[src/rtl/dff_pkg.sv]
// rtl/dff_pkg.sv - shared helpers for the dff_pipe retiming pipe
package dff_pkg;

    // Bits needed to hold a count from 0 to depth inclusive.
    function automatic int cnt_width(input int depth);
        int w;
        w = 1;
        for (int i = 1; i < 31; i++) begin
            if ((1 << i) < depth + 1) begin
                w = i + 1;
            end
        end
        return w;
    endfunction

endpackage

[src/rtl/dff_pipe_stage.sv]
// rtl/dff_pipe_stage.sv - one valid+data register pair of the pipe
module dff_pipe_stage #(
    parameter int WIDTH = 8
) (
    input  logic             clk,
    input  logic             rst,
    input  logic             flush,
    input  logic             load,
    input  logic [WIDTH-1:0] load_data,
    input  logic             drain,
    output logic             v,
    output logic [WIDTH-1:0] d
);

    always_ff @(posedge clk or posedge rst) begin
        if (rst) begin
            v <= 1'b0;
            d <= '0;
        end else begin
            if (flush) begin
                v <= 1'b0;
            end else if (load) begin
                v <= 1'b1;
            end else if (drain) begin
                v <= 1'b0;
            end
            // Data is left stale when valid drops; only reset zeroes it.
            if (load && !flush) begin
                d <= load_data;
            end
        end
    end

endmodule

[src/rtl/dff_pipe.sv]
// rtl/dff_pipe.sv - DEPTH-stage valid/ready register pipe with flush and occupancy count
module dff_pipe
    import dff_pkg::*;
#(
    parameter int WIDTH = 8,
    parameter int DEPTH = 4
) (
    input  logic                        clk,
    input  logic                        rst,
    input  logic                        in_valid,
    input  logic [WIDTH-1:0]            din,
    output logic                        in_ready,
    output logic                        out_valid,
    output logic [WIDTH-1:0]            dout,
    input  logic                        out_ready,
    input  logic                        flush,
    output logic [cnt_width(DEPTH)-1:0] count
);

    localparam int CNT_W = cnt_width(DEPTH);

    logic [DEPTH-1:0] v;
    logic [DEPTH-1:0] adv;
    logic [WIDTH-1:0] d [DEPTH];
    logic             in_xfer;
    logic             out_xfer;

    assign out_valid = v[DEPTH-1] & ~flush;
    assign out_xfer  = out_valid & out_ready;
    assign dout      = d[DEPTH-1];

    // Ready ripples combinationally from the consumer back to the producer.
    always_comb begin
        adv = '0;
        adv[DEPTH-1] = out_xfer;
        for (int i = DEPTH - 2; i >= 0; i--) begin
            adv[i] = v[i] & (~v[i+1] | adv[i+1]);
        end
    end

    assign in_ready = ~rst & ~flush & (~v[0] | adv[0]);
    assign in_xfer  = in_valid & in_ready;

    for (genvar g = 0; g < DEPTH; g++) begin : g_stage
        logic             stage_load;
        logic [WIDTH-1:0] stage_data;
        if (g == 0) begin : g_head
            assign stage_load = in_xfer;
            assign stage_data = din;
        end else begin : g_body
            assign stage_load = adv[g-1];
            assign stage_data = d[g-1];
        end
        dff_pipe_stage #(.WIDTH(WIDTH)) u_stage (
            .clk       (clk),
            .rst       (rst),
            .flush     (flush),
            .load      (stage_load),
            .load_data (stage_data),
            .drain     (adv[g]),
            .v         (v[g]),
            .d         (d[g])
        );
    end

    always_ff @(posedge clk or posedge rst) begin
        if (rst) begin
            count <= '0;
        end else if (flush) begin
            count <= '0;
        end else begin
            case ({in_xfer, out_xfer})
                2'b10:   count <= count + CNT_W'(1);
                2'b01:   count <= count - CNT_W'(1);
                default: count <= count;
            endcase
        end
    end

endmodule

[config.mk]
export PLATFORM = ihp-sg13g2
export DESIGN_NAME = dff_pipe
export DESIGN_NICKNAME = d
export VERILOG_FILES = /design/src/rtl/dff_pkg.sv /design/src/rtl/dff_pipe_stage.sv /design/src/rtl/dff_pipe.sv
export SDC_FILE = /design/constraint.sdc
export NUM_CORES = 1
export LEC_CHECK = 0
export BUFFER_PORTS_ARGS = -buffer_cell sg13g2_buf_2
export CAP_MARGIN = 20
export CORE_UTILIZATION = 35
export CTS_BUF_LIST = sg13g2_buf_8
export CTS_CLUSTER_DIAMETER = 50
export DETAILED_ROUTE_END_ITERATION = 10
export HOLD_SLACK_MARGIN = 0.12
export MAX_ROUTING_LAYER = Metal4
export PLACE_DENSITY_LB_ADDON = 0.25
export SYNTH_ARGS = -nofsm -noshare
export SYNTH_HDL_FRONTEND = slang
export SYNTH_SLANG_ARGS = --single-unit
export TNS_END_PERCENT = 20
[constraint.sdc]
create_clock -name clk -period 3.2 [get_ports clk]
set_clock_uncertainty 0.2 [all_clocks]
set_input_delay 0.32 -clock clk [delete_from_list [all_inputs] [get_ports clk]]
set_output_delay 0.32 -clock clk [all_outputs]
set_load 0.05 [all_outputs]
# Word level (Yosys, flattened, before mapping)
# Cells that the tools add are included.
# word_totals
elab_cells	55
reg_bits	39
output_inout_bits	13
# op_classes
n_reduce_logical	10
n_mux	14
n_addsub	2
n_eq_ne	2
bitwise_logic	18
# ops
op	count
nonzero test 3 bit	5
two-way mux 1 bit	12
bitwise AND 1 bit	8
NOT 1 bit	6
case mux 3 bit (2 select lines)	1
logical AND 1 bit	4
bitwise OR 1 bit	4
adder 3 x 1 -> 3 bit (second input constant)	1
two-way mux 3 bit	1
subtractor 3 x 1 -> 3 bit (second input constant)	1
== test 2 x 1 -> 1 bit (second input constant)	1
== test 2 bit (second input constant)	1
zero test 1 bit	1

# Longest topological paths before layout
# Gate-level depths: netlist of run 1.
# logic_depth
ltp_word	15
ltp_mapped	5

# Cells and area by module
# A second synthesis of run 1 with hierarchy kept.
# unflattened
hier_cells	147
hier_area_um2	3227.8
# by_module_without_submodules
mod	area_per_inst_um2	cells_per_inst	instances
dff_pipe_stage	651.4	23	4
dff_pipe	622.3	55	1

# Least setup slack after synthesis of run 1
# No wires, ideal clock.
# synth_path
path_kind	input to output
startpoint	in flush
endpoint	out in_ready
arrival_time_ns	0.894
required_ns	2.680
path_stages	3
path_slack_ns	1.786
n_path_buf	1
cell_sequence	buf_1 or2_1 a21oi_1
# synth_between
elab_chain_len	11
elab_cells_between_ends	12
# synth_lines
element	line_no	source
start: declaration	dff_pipe.sv:16	input logic flush,
NOT 1 bit *	dff_pipe.sv:28, dff_pipe.sv:41	
bitwise AND 1 bit	dff_pipe.sv:28	assign out_valid = v[DEPTH-1] & ~flush;
bitwise AND 1 bit	dff_pipe.sv:29	assign out_xfer = out_valid & out_ready;
bitwise OR 1 bit	dff_pipe.sv:37	adv[i] = v[i] & (~v[i+1] | adv[i+1]);
bitwise AND 1 bit	dff_pipe.sv:37	
bitwise OR 1 bit	dff_pipe.sv:37	
bitwise AND 1 bit	dff_pipe.sv:37	
bitwise OR 1 bit	dff_pipe.sv:37	
bitwise AND 1 bit	dff_pipe.sv:37	
bitwise OR 1 bit	dff_pipe.sv:41	assign in_ready = ~rst & ~flush & (~v[0] | adv[0]);
bitwise AND 1 bit *	dff_pipe.sv:41	
end: declaration	dff_pipe.sv:12	output logic in_ready,
# Mark *: on every way between the ends. The rest lies on a longest branch, timed or not.

# Final worst setup path of run 1
# layout_path
startpoint	reg g_stage[3].u_stage.v
endpoint	reg g_stage[1].u_stage.d[4]
# layout_between
elab_chain_len	9
elab_cells_between_ends	10
# layout_lines
element	line_no	source
start: declaration	dff_pipe_stage.sv:11	output logic v,
start signal: assignment	dff_pipe_stage.sv:17	v <= 1'b0;
start signal: assignment	dff_pipe_stage.sv:21	v <= 1'b0;
start signal: assignment	dff_pipe_stage.sv:23	v <= 1'b1;
bitwise AND 1 bit	dff_pipe.sv:28	
bitwise AND 1 bit	dff_pipe.sv:29	
bitwise OR 1 bit *	dff_pipe.sv:37	
bitwise AND 1 bit *	dff_pipe.sv:37	
bitwise OR 1 bit *	dff_pipe.sv:37	
bitwise AND 1 bit *	dff_pipe.sv:37	
bitwise OR 1 bit *	dff_pipe.sv:37	
bitwise AND 1 bit *	dff_pipe.sv:37	
logical AND 1 bit *	dff_pipe_stage.sv:28	if (load && !flush) begin
end signal: assignment	dff_pipe_stage.sv:29	d <= load_data;
end: declaration	dff_pipe_stage.sv:12	output logic [WIDTH-1:0] d
# Marks and branches as above.
# A chain may end at the register's enable or synchronous reset.

==> results of run 1 <==
==> area by class of cell <==
type,count,share of cell area
Clock inverter,1,0.00152
Multi-Input combinational cell,76,0.291
Inverter,6,0.00963
Clock buffer,9,0.0593
Timing Repair Buffer,38,0.105
Sequential cell,39,0.533
==> power by group through the flow <==
stage / Sequential (W) / Clock [W] / Combinational [W]
6_report: 0.000830 / 0.000323 / 0.000135
5_1_grt: 0.000845 / 0.000346 / 0.000144
4_1_cts: 0.000835 / 0.000330 / 0.000136
3_5_place_dp: 0.000841 / 0 / 0.000116
3_3_place_gp: 0.000839 / 0 / 0.000115
2_1_floorplan: 0.000849 / 0 / 0.0000667
==> synthesized netlist by cell type (all sizes together) <==
| cell | n | area share |
|---|---|---|
| nor2b | 4 | 0.012 |
| a221oi | 1 | 0.0048 |
| or2 | 1 | 0.0030 |
| dfrbpq | 39 | 0.64 |
| or3 | 1 | 0.0042 |
| nand2b | 1 | 0.0030 |
| nand2 | 3 | 0.0097 |
| nor4 | 1 | 0.0036 |
| nor2 | 7 | 0.019 |
| mux2 | 33 | 0.20 |
| and4 | 2 | 0.0097 |
| a22oi | 1 | 0.0036 |
| a21o | 1 | 0.0042 |
| nor3 | 3 | 0.011 |
| nand3 | 3 | 0.0091 |
| xnor2 | 1 | 0.0048 |
| nand3b | 2 | 0.0085 |
| o21ai | 1 | 0.0030 |
| inv | 6 | 0.011 |
| buf | 2 | 0.0054 |
| a21oi | 5 | 0.015 |
| and3 | 3 | 0.013 |
| and2 | 2 | 0.0060 |
==> kinds of logic after synthesis <==
| family | synth area share |
|---|---|
| AOI/OAI and AO/OA | 0.0308 |
| xor gates and xnor gates | 0.00483 |
| buffers and inverters | 0.0169 |
| DFF | 0.636 |
| muxes | 0.199 |
| and+or+nand+nor | 0.112 |
==> sequential cells by signal (all words and copies together), names as in the netlist <==
| register | flops |
|---|---|
| g_stage.u_stage.v | 4 |
| g_stage.u_stage.d | 32 |
| count | 3 |
==> worst max path at each step <==
stage / start / to / slack (ns)
5_1_grt: g_stage[3].u_stage.v / g_stage[1].u_stage.d[4] / 1.60
3_3_place_gp: rst / g_stage[3].u_stage.d[0] / 1.62
3_5_place_dp: rst / g_stage[3].u_stage.d[1] / 1.59
4_1_cts: g_stage[3].u_stage.v / g_stage[1].u_stage.d[4] / 1.70
6_report: g_stage[3].u_stage.v / g_stage[1].u_stage.d[4] / 1.72
2_1_floorplan: rst / count[0] / 1.79
==> through the flow <==
| stage | std cells | cell area (µm²) | hold WS [ns] | power, W | setup WS (ns) |
|---|---|---|---|---|---|
| after floorplan | 123 | 3000 | 0.0788 | 0.000916 | 1.79 |
| after global routing | 169 | 3580 | 0.127 | 0.00134 | 1.60 |
| final | 169 | 3580 | 0.115 | 0.00129 | 1.72 |
| after detailed placement | 153 | 3270 | 0.104 | 0.000957 | 1.59 |
| after CTS | 169 | 3580 | 0.120 | 0.00130 | 1.70 |
| after global placement | 153 | 3270 | 0.0907 | 0.000954 | 1.62 |
==> per-layer routing <==
layer	part of all wire	track usage
Metal2	0.58	0.108
Metal3	0.42	0.0584
Metal4	0.00072	0
Metal5	0	-
==> timing repair <==
item / in CTS / in global routing
hold endpoints to repair: 4 / 0
hold buffers: 6 / 0
setup endpoints to repair: 0 / 0
==> metrics, run 1 <==
status completed; delay-heaviest family, CP buffers and inverters; register area share after synthesis 0.636; Seq pwr share 0.644; final worst path period share 0.464; Post-CTS Resized 0; reg-to-reg slack, setup 1.72 ns; RSZ-0062 raised after global routing false; Vias/cell 5.69; Setup TNS 0 ns; worst path cell trace and3_2, o21ai_1, nand2_2, mux2_1, dlygate4sd3_1; Final setup viols 0; commonest cells after routing, fill and taps aside dfrbpq_1, mux2_1, buf_2, buf_8, buf_1; total track usage 0.0557; GR Overflow Total 0; TritonCTS Buffers 9; min Tclk post-route 1.48 ns; max-fanout violation count 0; initial antenna violation count 0; Max FO, Critical Path 8; Pwr Density 360 nW/µm²; Worst VDD drop 1.77 mV; Leak 323 nW; largest net degree at the start of global routing 9; Slew headroom 0.834; Max Cap Viol 0; Synth Register Bits 39; number of diodes 0; slowest CP cell dlygate4sd3_1; Setup CP Type reg -> reg; Placer Congestion 0.582; Slew Limit Fails 0; CP required 3.05 ns; sequential cell area 1910 µm²; Syn-to-layout area delta 19.2%; well-tap cell count 0; I/O pin count 26; Max Freq 674 MHz; Row Count 24; Mapped Area 3000 µm²; worst min path class reg -> reg; DRT Wirelength 4150 µm; wire per inst 24.6 µm; Worst Hold Launch g_stage[1].u_stage.d[5]; DR WL Metal3 1750 µm; Critical path buffers and inverters 1; Cell variety after synth 29; crit path DAT 1.33 ns; Least-Margin Pin Slew 0.417 ns; nature of the critical path endpoint flop; DRC 0; routed vias 961; first-pass iteration count of the detailed router 3; antenna-violating nets left 0; R2R Path End g_stage[1].u_stage.d[4]; Psw 0.000204 W; r2r worst-path depth 5; hold endpoint g_stage[1].u_stage.d[5]; wire length on Metal2 2400 µm; effective utilization at floorplan 0.359; Die Height 128 µm; Die Area 16300 µm²; clock group share of total power 0.251; Mapped Nets 136; Metal4 routed WL 3 µm; Worst-Skew Late Latency 0.17 ns; Final Util 0.428; hpwl dp 3210 µm; multi-input logic area 1040 µm²; Worst setup SP type flop; clock sink total 39; H-tree levels 3; Longest Clk Path Bufs 2; core area 8360 µm²; most common cell after layout, fill and taps aside dfrbpq_1; Pint 0.00108 W; chip width 128 µm; Stages on worst setup path 5; TritonCTS clock tree done; DR iter-0 viols 29; syn avg cell area 24.4 µm²; Hold Fails Final Rpt 0; Net Sw Frac 0.158; Root Buffer buf_8; WHS Path Cells 1; nets 183; R2R Path Start g_stage[3].u_stage.v; first-pass GRT wire length 6800 µm; share of layout cells above drive strength 1 0.243; CP peak stage delay 0.37 ns; Synthesis Warnings 1; fillcell total 493; Port Buf Inserts 25; Gate power share 0.105; Post-CTS Setup Bufs 0; synthesized instance count 123; clk slew on worst S/H paths 0.03 ns; vias in the first global route 1095
Power figures use the tool's default switching activity.
==> run 2, diff against run 1 <==
clock period = 1.41 ns   (was 3.2 ns; I/O delays follow)
==> run 2 against run 1 <==
Effect of this change: critical path depth unchanged; worst setup slack worse by 1.7 ns; critical endpoint is now g_stage[0].u_stage.v; sequential share of layout area down 5.8 points; register-to-register slack worse by 1.7 ns; highest routed layer unchanged; largest cell class unchanged.
==> metrics, run 2 (synthesis gave the netlist of run 1 again) <==
Placer Congestion 0.573; H-tree levels 3; DR iter-0 viols 61; TritonCTS clock tree done; TritonCTS Buffers 9; Setup CP Type reg -> reg; Setup WS post-layout 0.0629 ns; Hold Fails Final Rpt 0; Final setup viols 0; largest net degree at the start of global routing 9; Vias/cell 5.53; I/O pin count 26; vias in the first global route 1193; worst setup path start g_stage[3].u_stage.v; DRT Wirelength 4560 µm; clock sink total 39; Least-Margin Pin Slew 0.403 ns; routed vias 1106; GR Overflow Total 0; R2R Path End g_stage[0].u_stage.v; Worst setup SP type flop; Slew headroom 0.839; worst min path class reg -> reg; Max Cap Viol 0; number of diodes 0; wire per inst 22.8 µm; crit path DAT 1.20 ns; nets 214; CP required 1.27 ns; core area 8360 µm²; most common cell after layout, fill and taps aside dfrbpq_1; max reg flops 32; max-fanout violation count 0; status completed; Worst Hold Launch g_stage[1].u_stage.d[3]; antenna-violating nets left 0; effective utilization at floorplan 0.359; total track usage 0.0584; Worst-Skew Late Latency 0.17 ns; chip width 128 µm; Max Freq 742 MHz; Setup TNS 0 ns; setup slack at placement 0.175 ns; top flop regs g_stage.u_stage.d x32, g_stage.u_stage.v x4, count x3; Pwr Density 747 nW/µm²; Leak 304 nW; commonest cells after routing, fill and taps aside dfrbpq_1, mux2_1, dlygate4sd3_1, buf_2, buf_1; Die Height 128 µm; min Tclk post-route 1.35 ns; first-pass GRT wire length 7300 µm; RSZ-0062 raised after global routing false; Worst VDD drop 5.96 mV; Max FO, Critical Path 5; well-tap cell count 0; first-pass iteration count of the detailed router 3; hpwl dp 3180 µm; Row Count 24; final worst path period share 0.955; initial antenna violation count 0; Die Area 16300 µm²; nature of the critical path endpoint flop; R2R Path Start g_stage[3].u_stage.v; hold endpoint g_stage[1].u_stage.d[3]; WHS Path Cells 1; Most flops, register g_stage.u_stage.d; Syn-to-layout area delta 33.9%; Port Buf Inserts 25; reg-to-reg slack, setup 0.06 ns; Slew Limit Fails 0; DRC 0; Longest Clk Path Bufs 2; Root Buffer buf_8; r2r worst-path depth 5; Tot Pwr 0.00300 W; clk slew on worst S/H paths 0.03 ns; share of layout cells above drive strength 1 0.225
==> run 2: cell types whose count changed in the layout (fill, tap and decap cells not counted) <==
cell and change:
dlygate4sd3_1 +23, buf_1 +6, buf_2 +2, dfrbpq_1 -2, dfrbpq_2 +2
==> run 2: per-layer routing <==
layer | wire (µm) | part of all wire | up-vias | track usage
Metal5 | 0 | 0 | - | -
Metal4 | 50 | 0.011 | 0 | 0.000294
Metal3 | 1890 | 0.41 | 12 | 0.0609
Metal2 | 2620 | 0.57 | 469 | 0.113
Metal1 | - | - | 625 | -
==> run 2: repair_timing <==
item                                    4_1_cts  5_1_grt
setup buffers                                 0        3
resized for setup                             0        2
hold buffers                                 29        0
endpoints found under the setup margin        0        1
hold endpoints to repair                     24        0
==> run 2: worst max-delay path, stage by stage (launching register included) <==
cell	delay (ns)
dfrbpq_2	0.20
and3_2	0.16
and3_1	0.15
nor2_2	0.04
dlygate4sd3_1	0.38
a21o_1	0.10
==> run 2: through the flow <==
| step | instance area, µm² | hold slack [ns] | std cells | utilization |
|---|---|---|---|---|
| 6_report | 4020 | 0.115 | 200 | 0.481 |
| 4_1_cts | 4000 | 0.120 | 197 | 0.478 |
| 3_3_place_gp | 3310 | 0.0964 | 158 | 0.395 |
| 5_1_grt | 4020 | 0.130 | 200 | 0.481 |
| 2_1_floorplan | 3000 | 0.0702 | 123 | - |
| 3_5_place_dp | 3310 | 0.0894 | 158 | 0.395 |
==> run 2: where the power goes <==
| group | switching [W] | internal (W) |
|---|---|---|
| Sequential | 0.0000648 | 0.00181 |
| Combinational | 0.000141 | 0.000252 |
| Clock | 0.000269 | 0.000469 |
==> run 2: layout make-up <==
type	count	area, µm²
Timing Repair Buffer	69	813
Clock inverter	1	5.44
Clock buffer	9	212
Multi-Input combinational cell	76	1040
Sequential cell	39	1910
Inverter	6	34.5
Fill cell	462	4340
==> run 2: how the worst max path moves through the flow <==
stage                                 endpoint  slack [ns]
after floorplan                       count[0]        0.18
after global placement                count[2]        0.20
after detailed placement              count[2]        0.18
after CTS                 g_stage[0].u_stage.v        0.02
after global routing      g_stage[0].u_stage.v       0.006
final                     g_stage[0].u_stage.v        0.06
==> run 3, diff against run 2 <==
ABC_AREA = 1   (was default)
==> run 3 against run 2 <==
Effect of this change: critical path depth up 2; die area shrank 0.75%; worst setup slack improved by 0.0051 ns; clock power increased by 2%; area after synthesis down 1.0%; sequential share of layout area is 2.7 points lower; core utilization is 3.0 points higher; clock-buffer cell count is the same; fmax is 0.38% higher; final area rose by 5.7%; critical path type unchanged; critical endpoint is now g_stage[1].u_stage.v.
==> metrics, run 3 <==
DRC 0; Synthesis Warnings 1; well-tap cell count 0; Most flops, register g_stage.u_stage.d; Vias/cell 5.44; core area 8320 µm²; Leak 285 nW; Gate power share 0.184; nets 254; chip width 127 µm; r2r worst-path depth 7; Placed Area 3290 µm²; TritonCTS clock tree done; Mapped Area 2970 µm²; clock sink total 39; most used cell, CP inv_1; Final Util 0.511; number of diodes 0; DR iter-0 viols 69; Pwr Density 747 nW/µm²; Syn-to-layout area delta 43.0%; slowest CP cell dlygate4sd3_1; H-tree levels 3; wire length on Metal2 2910 µm; largest net degree at the start of global routing 9; Worst-Skew Late Latency 0.17 ns; R2R Path End g_stage[1].u_stage.v; setup slack at placement 0.0265 ns; clk slew on worst S/H paths 0.03 ns; ranking of synthesized cells by area dfrbpq_1, mux2_1, nand2_1; Die Height 127 µm; CP peak stage delay 0.40 ns; Net Sw Frac 0.181; total track usage 0.0679; Die Area 16200 µm²; Hold Fails Final Rpt 0; Synth Register Bits 39; Worst VDD drop 5.76 mV; top-count cell post-synth dfrbpq_1; DRT Wirelength 5190 µm; max reg flops 32; Port Buf Inserts 25; synthesized instance count 148; Least-Margin Pin Slew 0.223 ns; commonest cells after routing, fill and taps aside dlygate4sd3_1, dfrbpq_1, buf_2, nand2_1, inv_1; syn avg cell area 20.1 µm²; Setup WS post-layout 0.0679 ns; Placer Congestion 0.586; vias in the first global route 1387; worst min path class reg -> reg; Post-CTS Setup Bufs 0; initial antenna violation count 0; ys flop type dfrbpq_1; wire per inst 21.6 µm; Post-synth top cells dfrbpq_1, nand2_1, inv_1, mux2_1; Metal4 routed WL 138 µm; status completed; routed vias 1305; Seq pwr share 0.580; Slew headroom 0.911; Max Cap Viol 0; Longest Clk Path Bufs 2; most common cell after layout, fill and taps aside dlygate4sd3_1; Pint 0.00260 W; register area share after synthesis 0.642; Slew Limit Fails 0; smallest hold slack 0.119 ns; nature of the critical path endpoint flop; antenna-violating nets left 0; hpwl dp 3570 µm; Worst setup SP type flop; cell taking the most area after synthesis dfrbpq_1; share of the synthesized area in the top cell type 0.642; TritonCTS Buffers 9; final worst path period share 0.952; R2R Path Start g_stage[3].u_stage.v; RSZ-0062 raised after global routing true; clock group share of total power 0.236; Mapped Nets 161; crit path DAT 1.18 ns; GR Overflow Total 0; reg-to-reg slack, setup 0.07 ns; Worst Hold Launch g_stage[2].u_stage.d[3]; Finished Cell Area 4250 µm²; Final setup viols 0; CP required 1.25 ns; Max FO, Critical Path 3; Setup CP Type reg -> reg; DR WL Metal3 2140 µm; I/O pin count 26; Cell variety after synth 22; WHS Path Cells 1; worst path cell trace inv_1, a21oi_2, inv_1, nor2_2, nand2_1, dlygate4sd3_1, o21ai_1; max-fanout violation count 0; top flop regs g_stage.u_stage.d x32, g_stage.u_stage.v x4, count x3; Root Buffer buf_8; min Tclk post-route 1.34 ns; Max Freq 745 MHz; share of layout cells above drive strength 1 0.204; hold endpoint g_stage[2].u_stage.d[3]; first-pass iteration count of the detailed router 4; effective utilization at floorplan 0.358; Psw 0.000574 W; Row Count 24; first-pass GRT wire length 8670 µm
run 3: layout make-up:
class	instances	area [µm²]
Sequential cell	39	1910
Clock inverter	1	5.44
Timing Repair Buffer	87	1100
Clock buffer	9	212
Fill cell	476	4060
Inverter	17	98.0
Multi-Input combinational cell	87	927
run 3: worst max-delay path: cells and delay by family, from the launching register on:
family,cells,cell delay [ns]
buffers and inverters,3,0.53
AO/OA/AOI/OAI,2,0.18
flip-flops,1,0.17
AND/OR/NAND/NOR,2,0.14
run 3: how the worst max path moves through the flow:
stage	end	cells past startpoint	slack [ns]	start
6_report	g_stage[1].u_stage.v	7	0.07	g_stage[3].u_stage.v
5_1_grt	count[1]	10	-0.04	g_stage[3].u_stage.v
4_1_cts	g_stage[0].u_stage.d[2]	8	0.08	g_stage[3].u_stage.v
3_5_place_dp	g_stage[0].u_stage.d[2]	9	0.03	flush
3_3_place_gp	g_stage[0].u_stage.d[0]	9	0.09	flush
2_1_floorplan	count[2]	10	0.11	g_stage[3].u_stage.v
run 3: cell families after synthesis:
group           synth area share
simple gates               0.133
flops                      0.642
compound gates            0.0738
buf+inv                   0.0482
mux                       0.0976
xor+xnor                 0.00488
run 3: timing repair:
action | CTS | global route
gates resized for setup | 0 | 2
hold endpoints to repair | 33 | 0
setup endpoints to repair | 0 | 9
hold buffers | 45 | 0
run 3: power by group through the flow:
stage                     logic (W)  registers, W  clock network (W)
after floorplan            0.000152       0.00193                  0
after global placement     0.000326       0.00186                  0
after detailed placement   0.000335       0.00187                  0
after CTS                  0.000586       0.00184           0.000766
after global routing       0.000628       0.00186           0.000816
final                      0.000583       0.00184           0.000751
run 3: routing by layer:
layer   share of wire  up-vias  GRT usage
Metal1              -      704          -
Metal2           0.56      577      0.129
Metal3           0.41       24     0.0732
Metal4          0.027        0          0
Metal5              0        -          -
run 3: metrics by stage:
| step | total power, W | setup TNS, ns | cells |
|---|---|---|---|
| floorplan | 0.00209 | 0 | 148 |
| global placement | 0.00219 | 0 | 185 |
| detailed placement | 0.00220 | 0 | 185 |
| CTS | 0.00319 | 0 | 240 |
| global route | 0.00330 | -0.0508 | 240 |
| finish | 0.00318 | 0 | 240 |
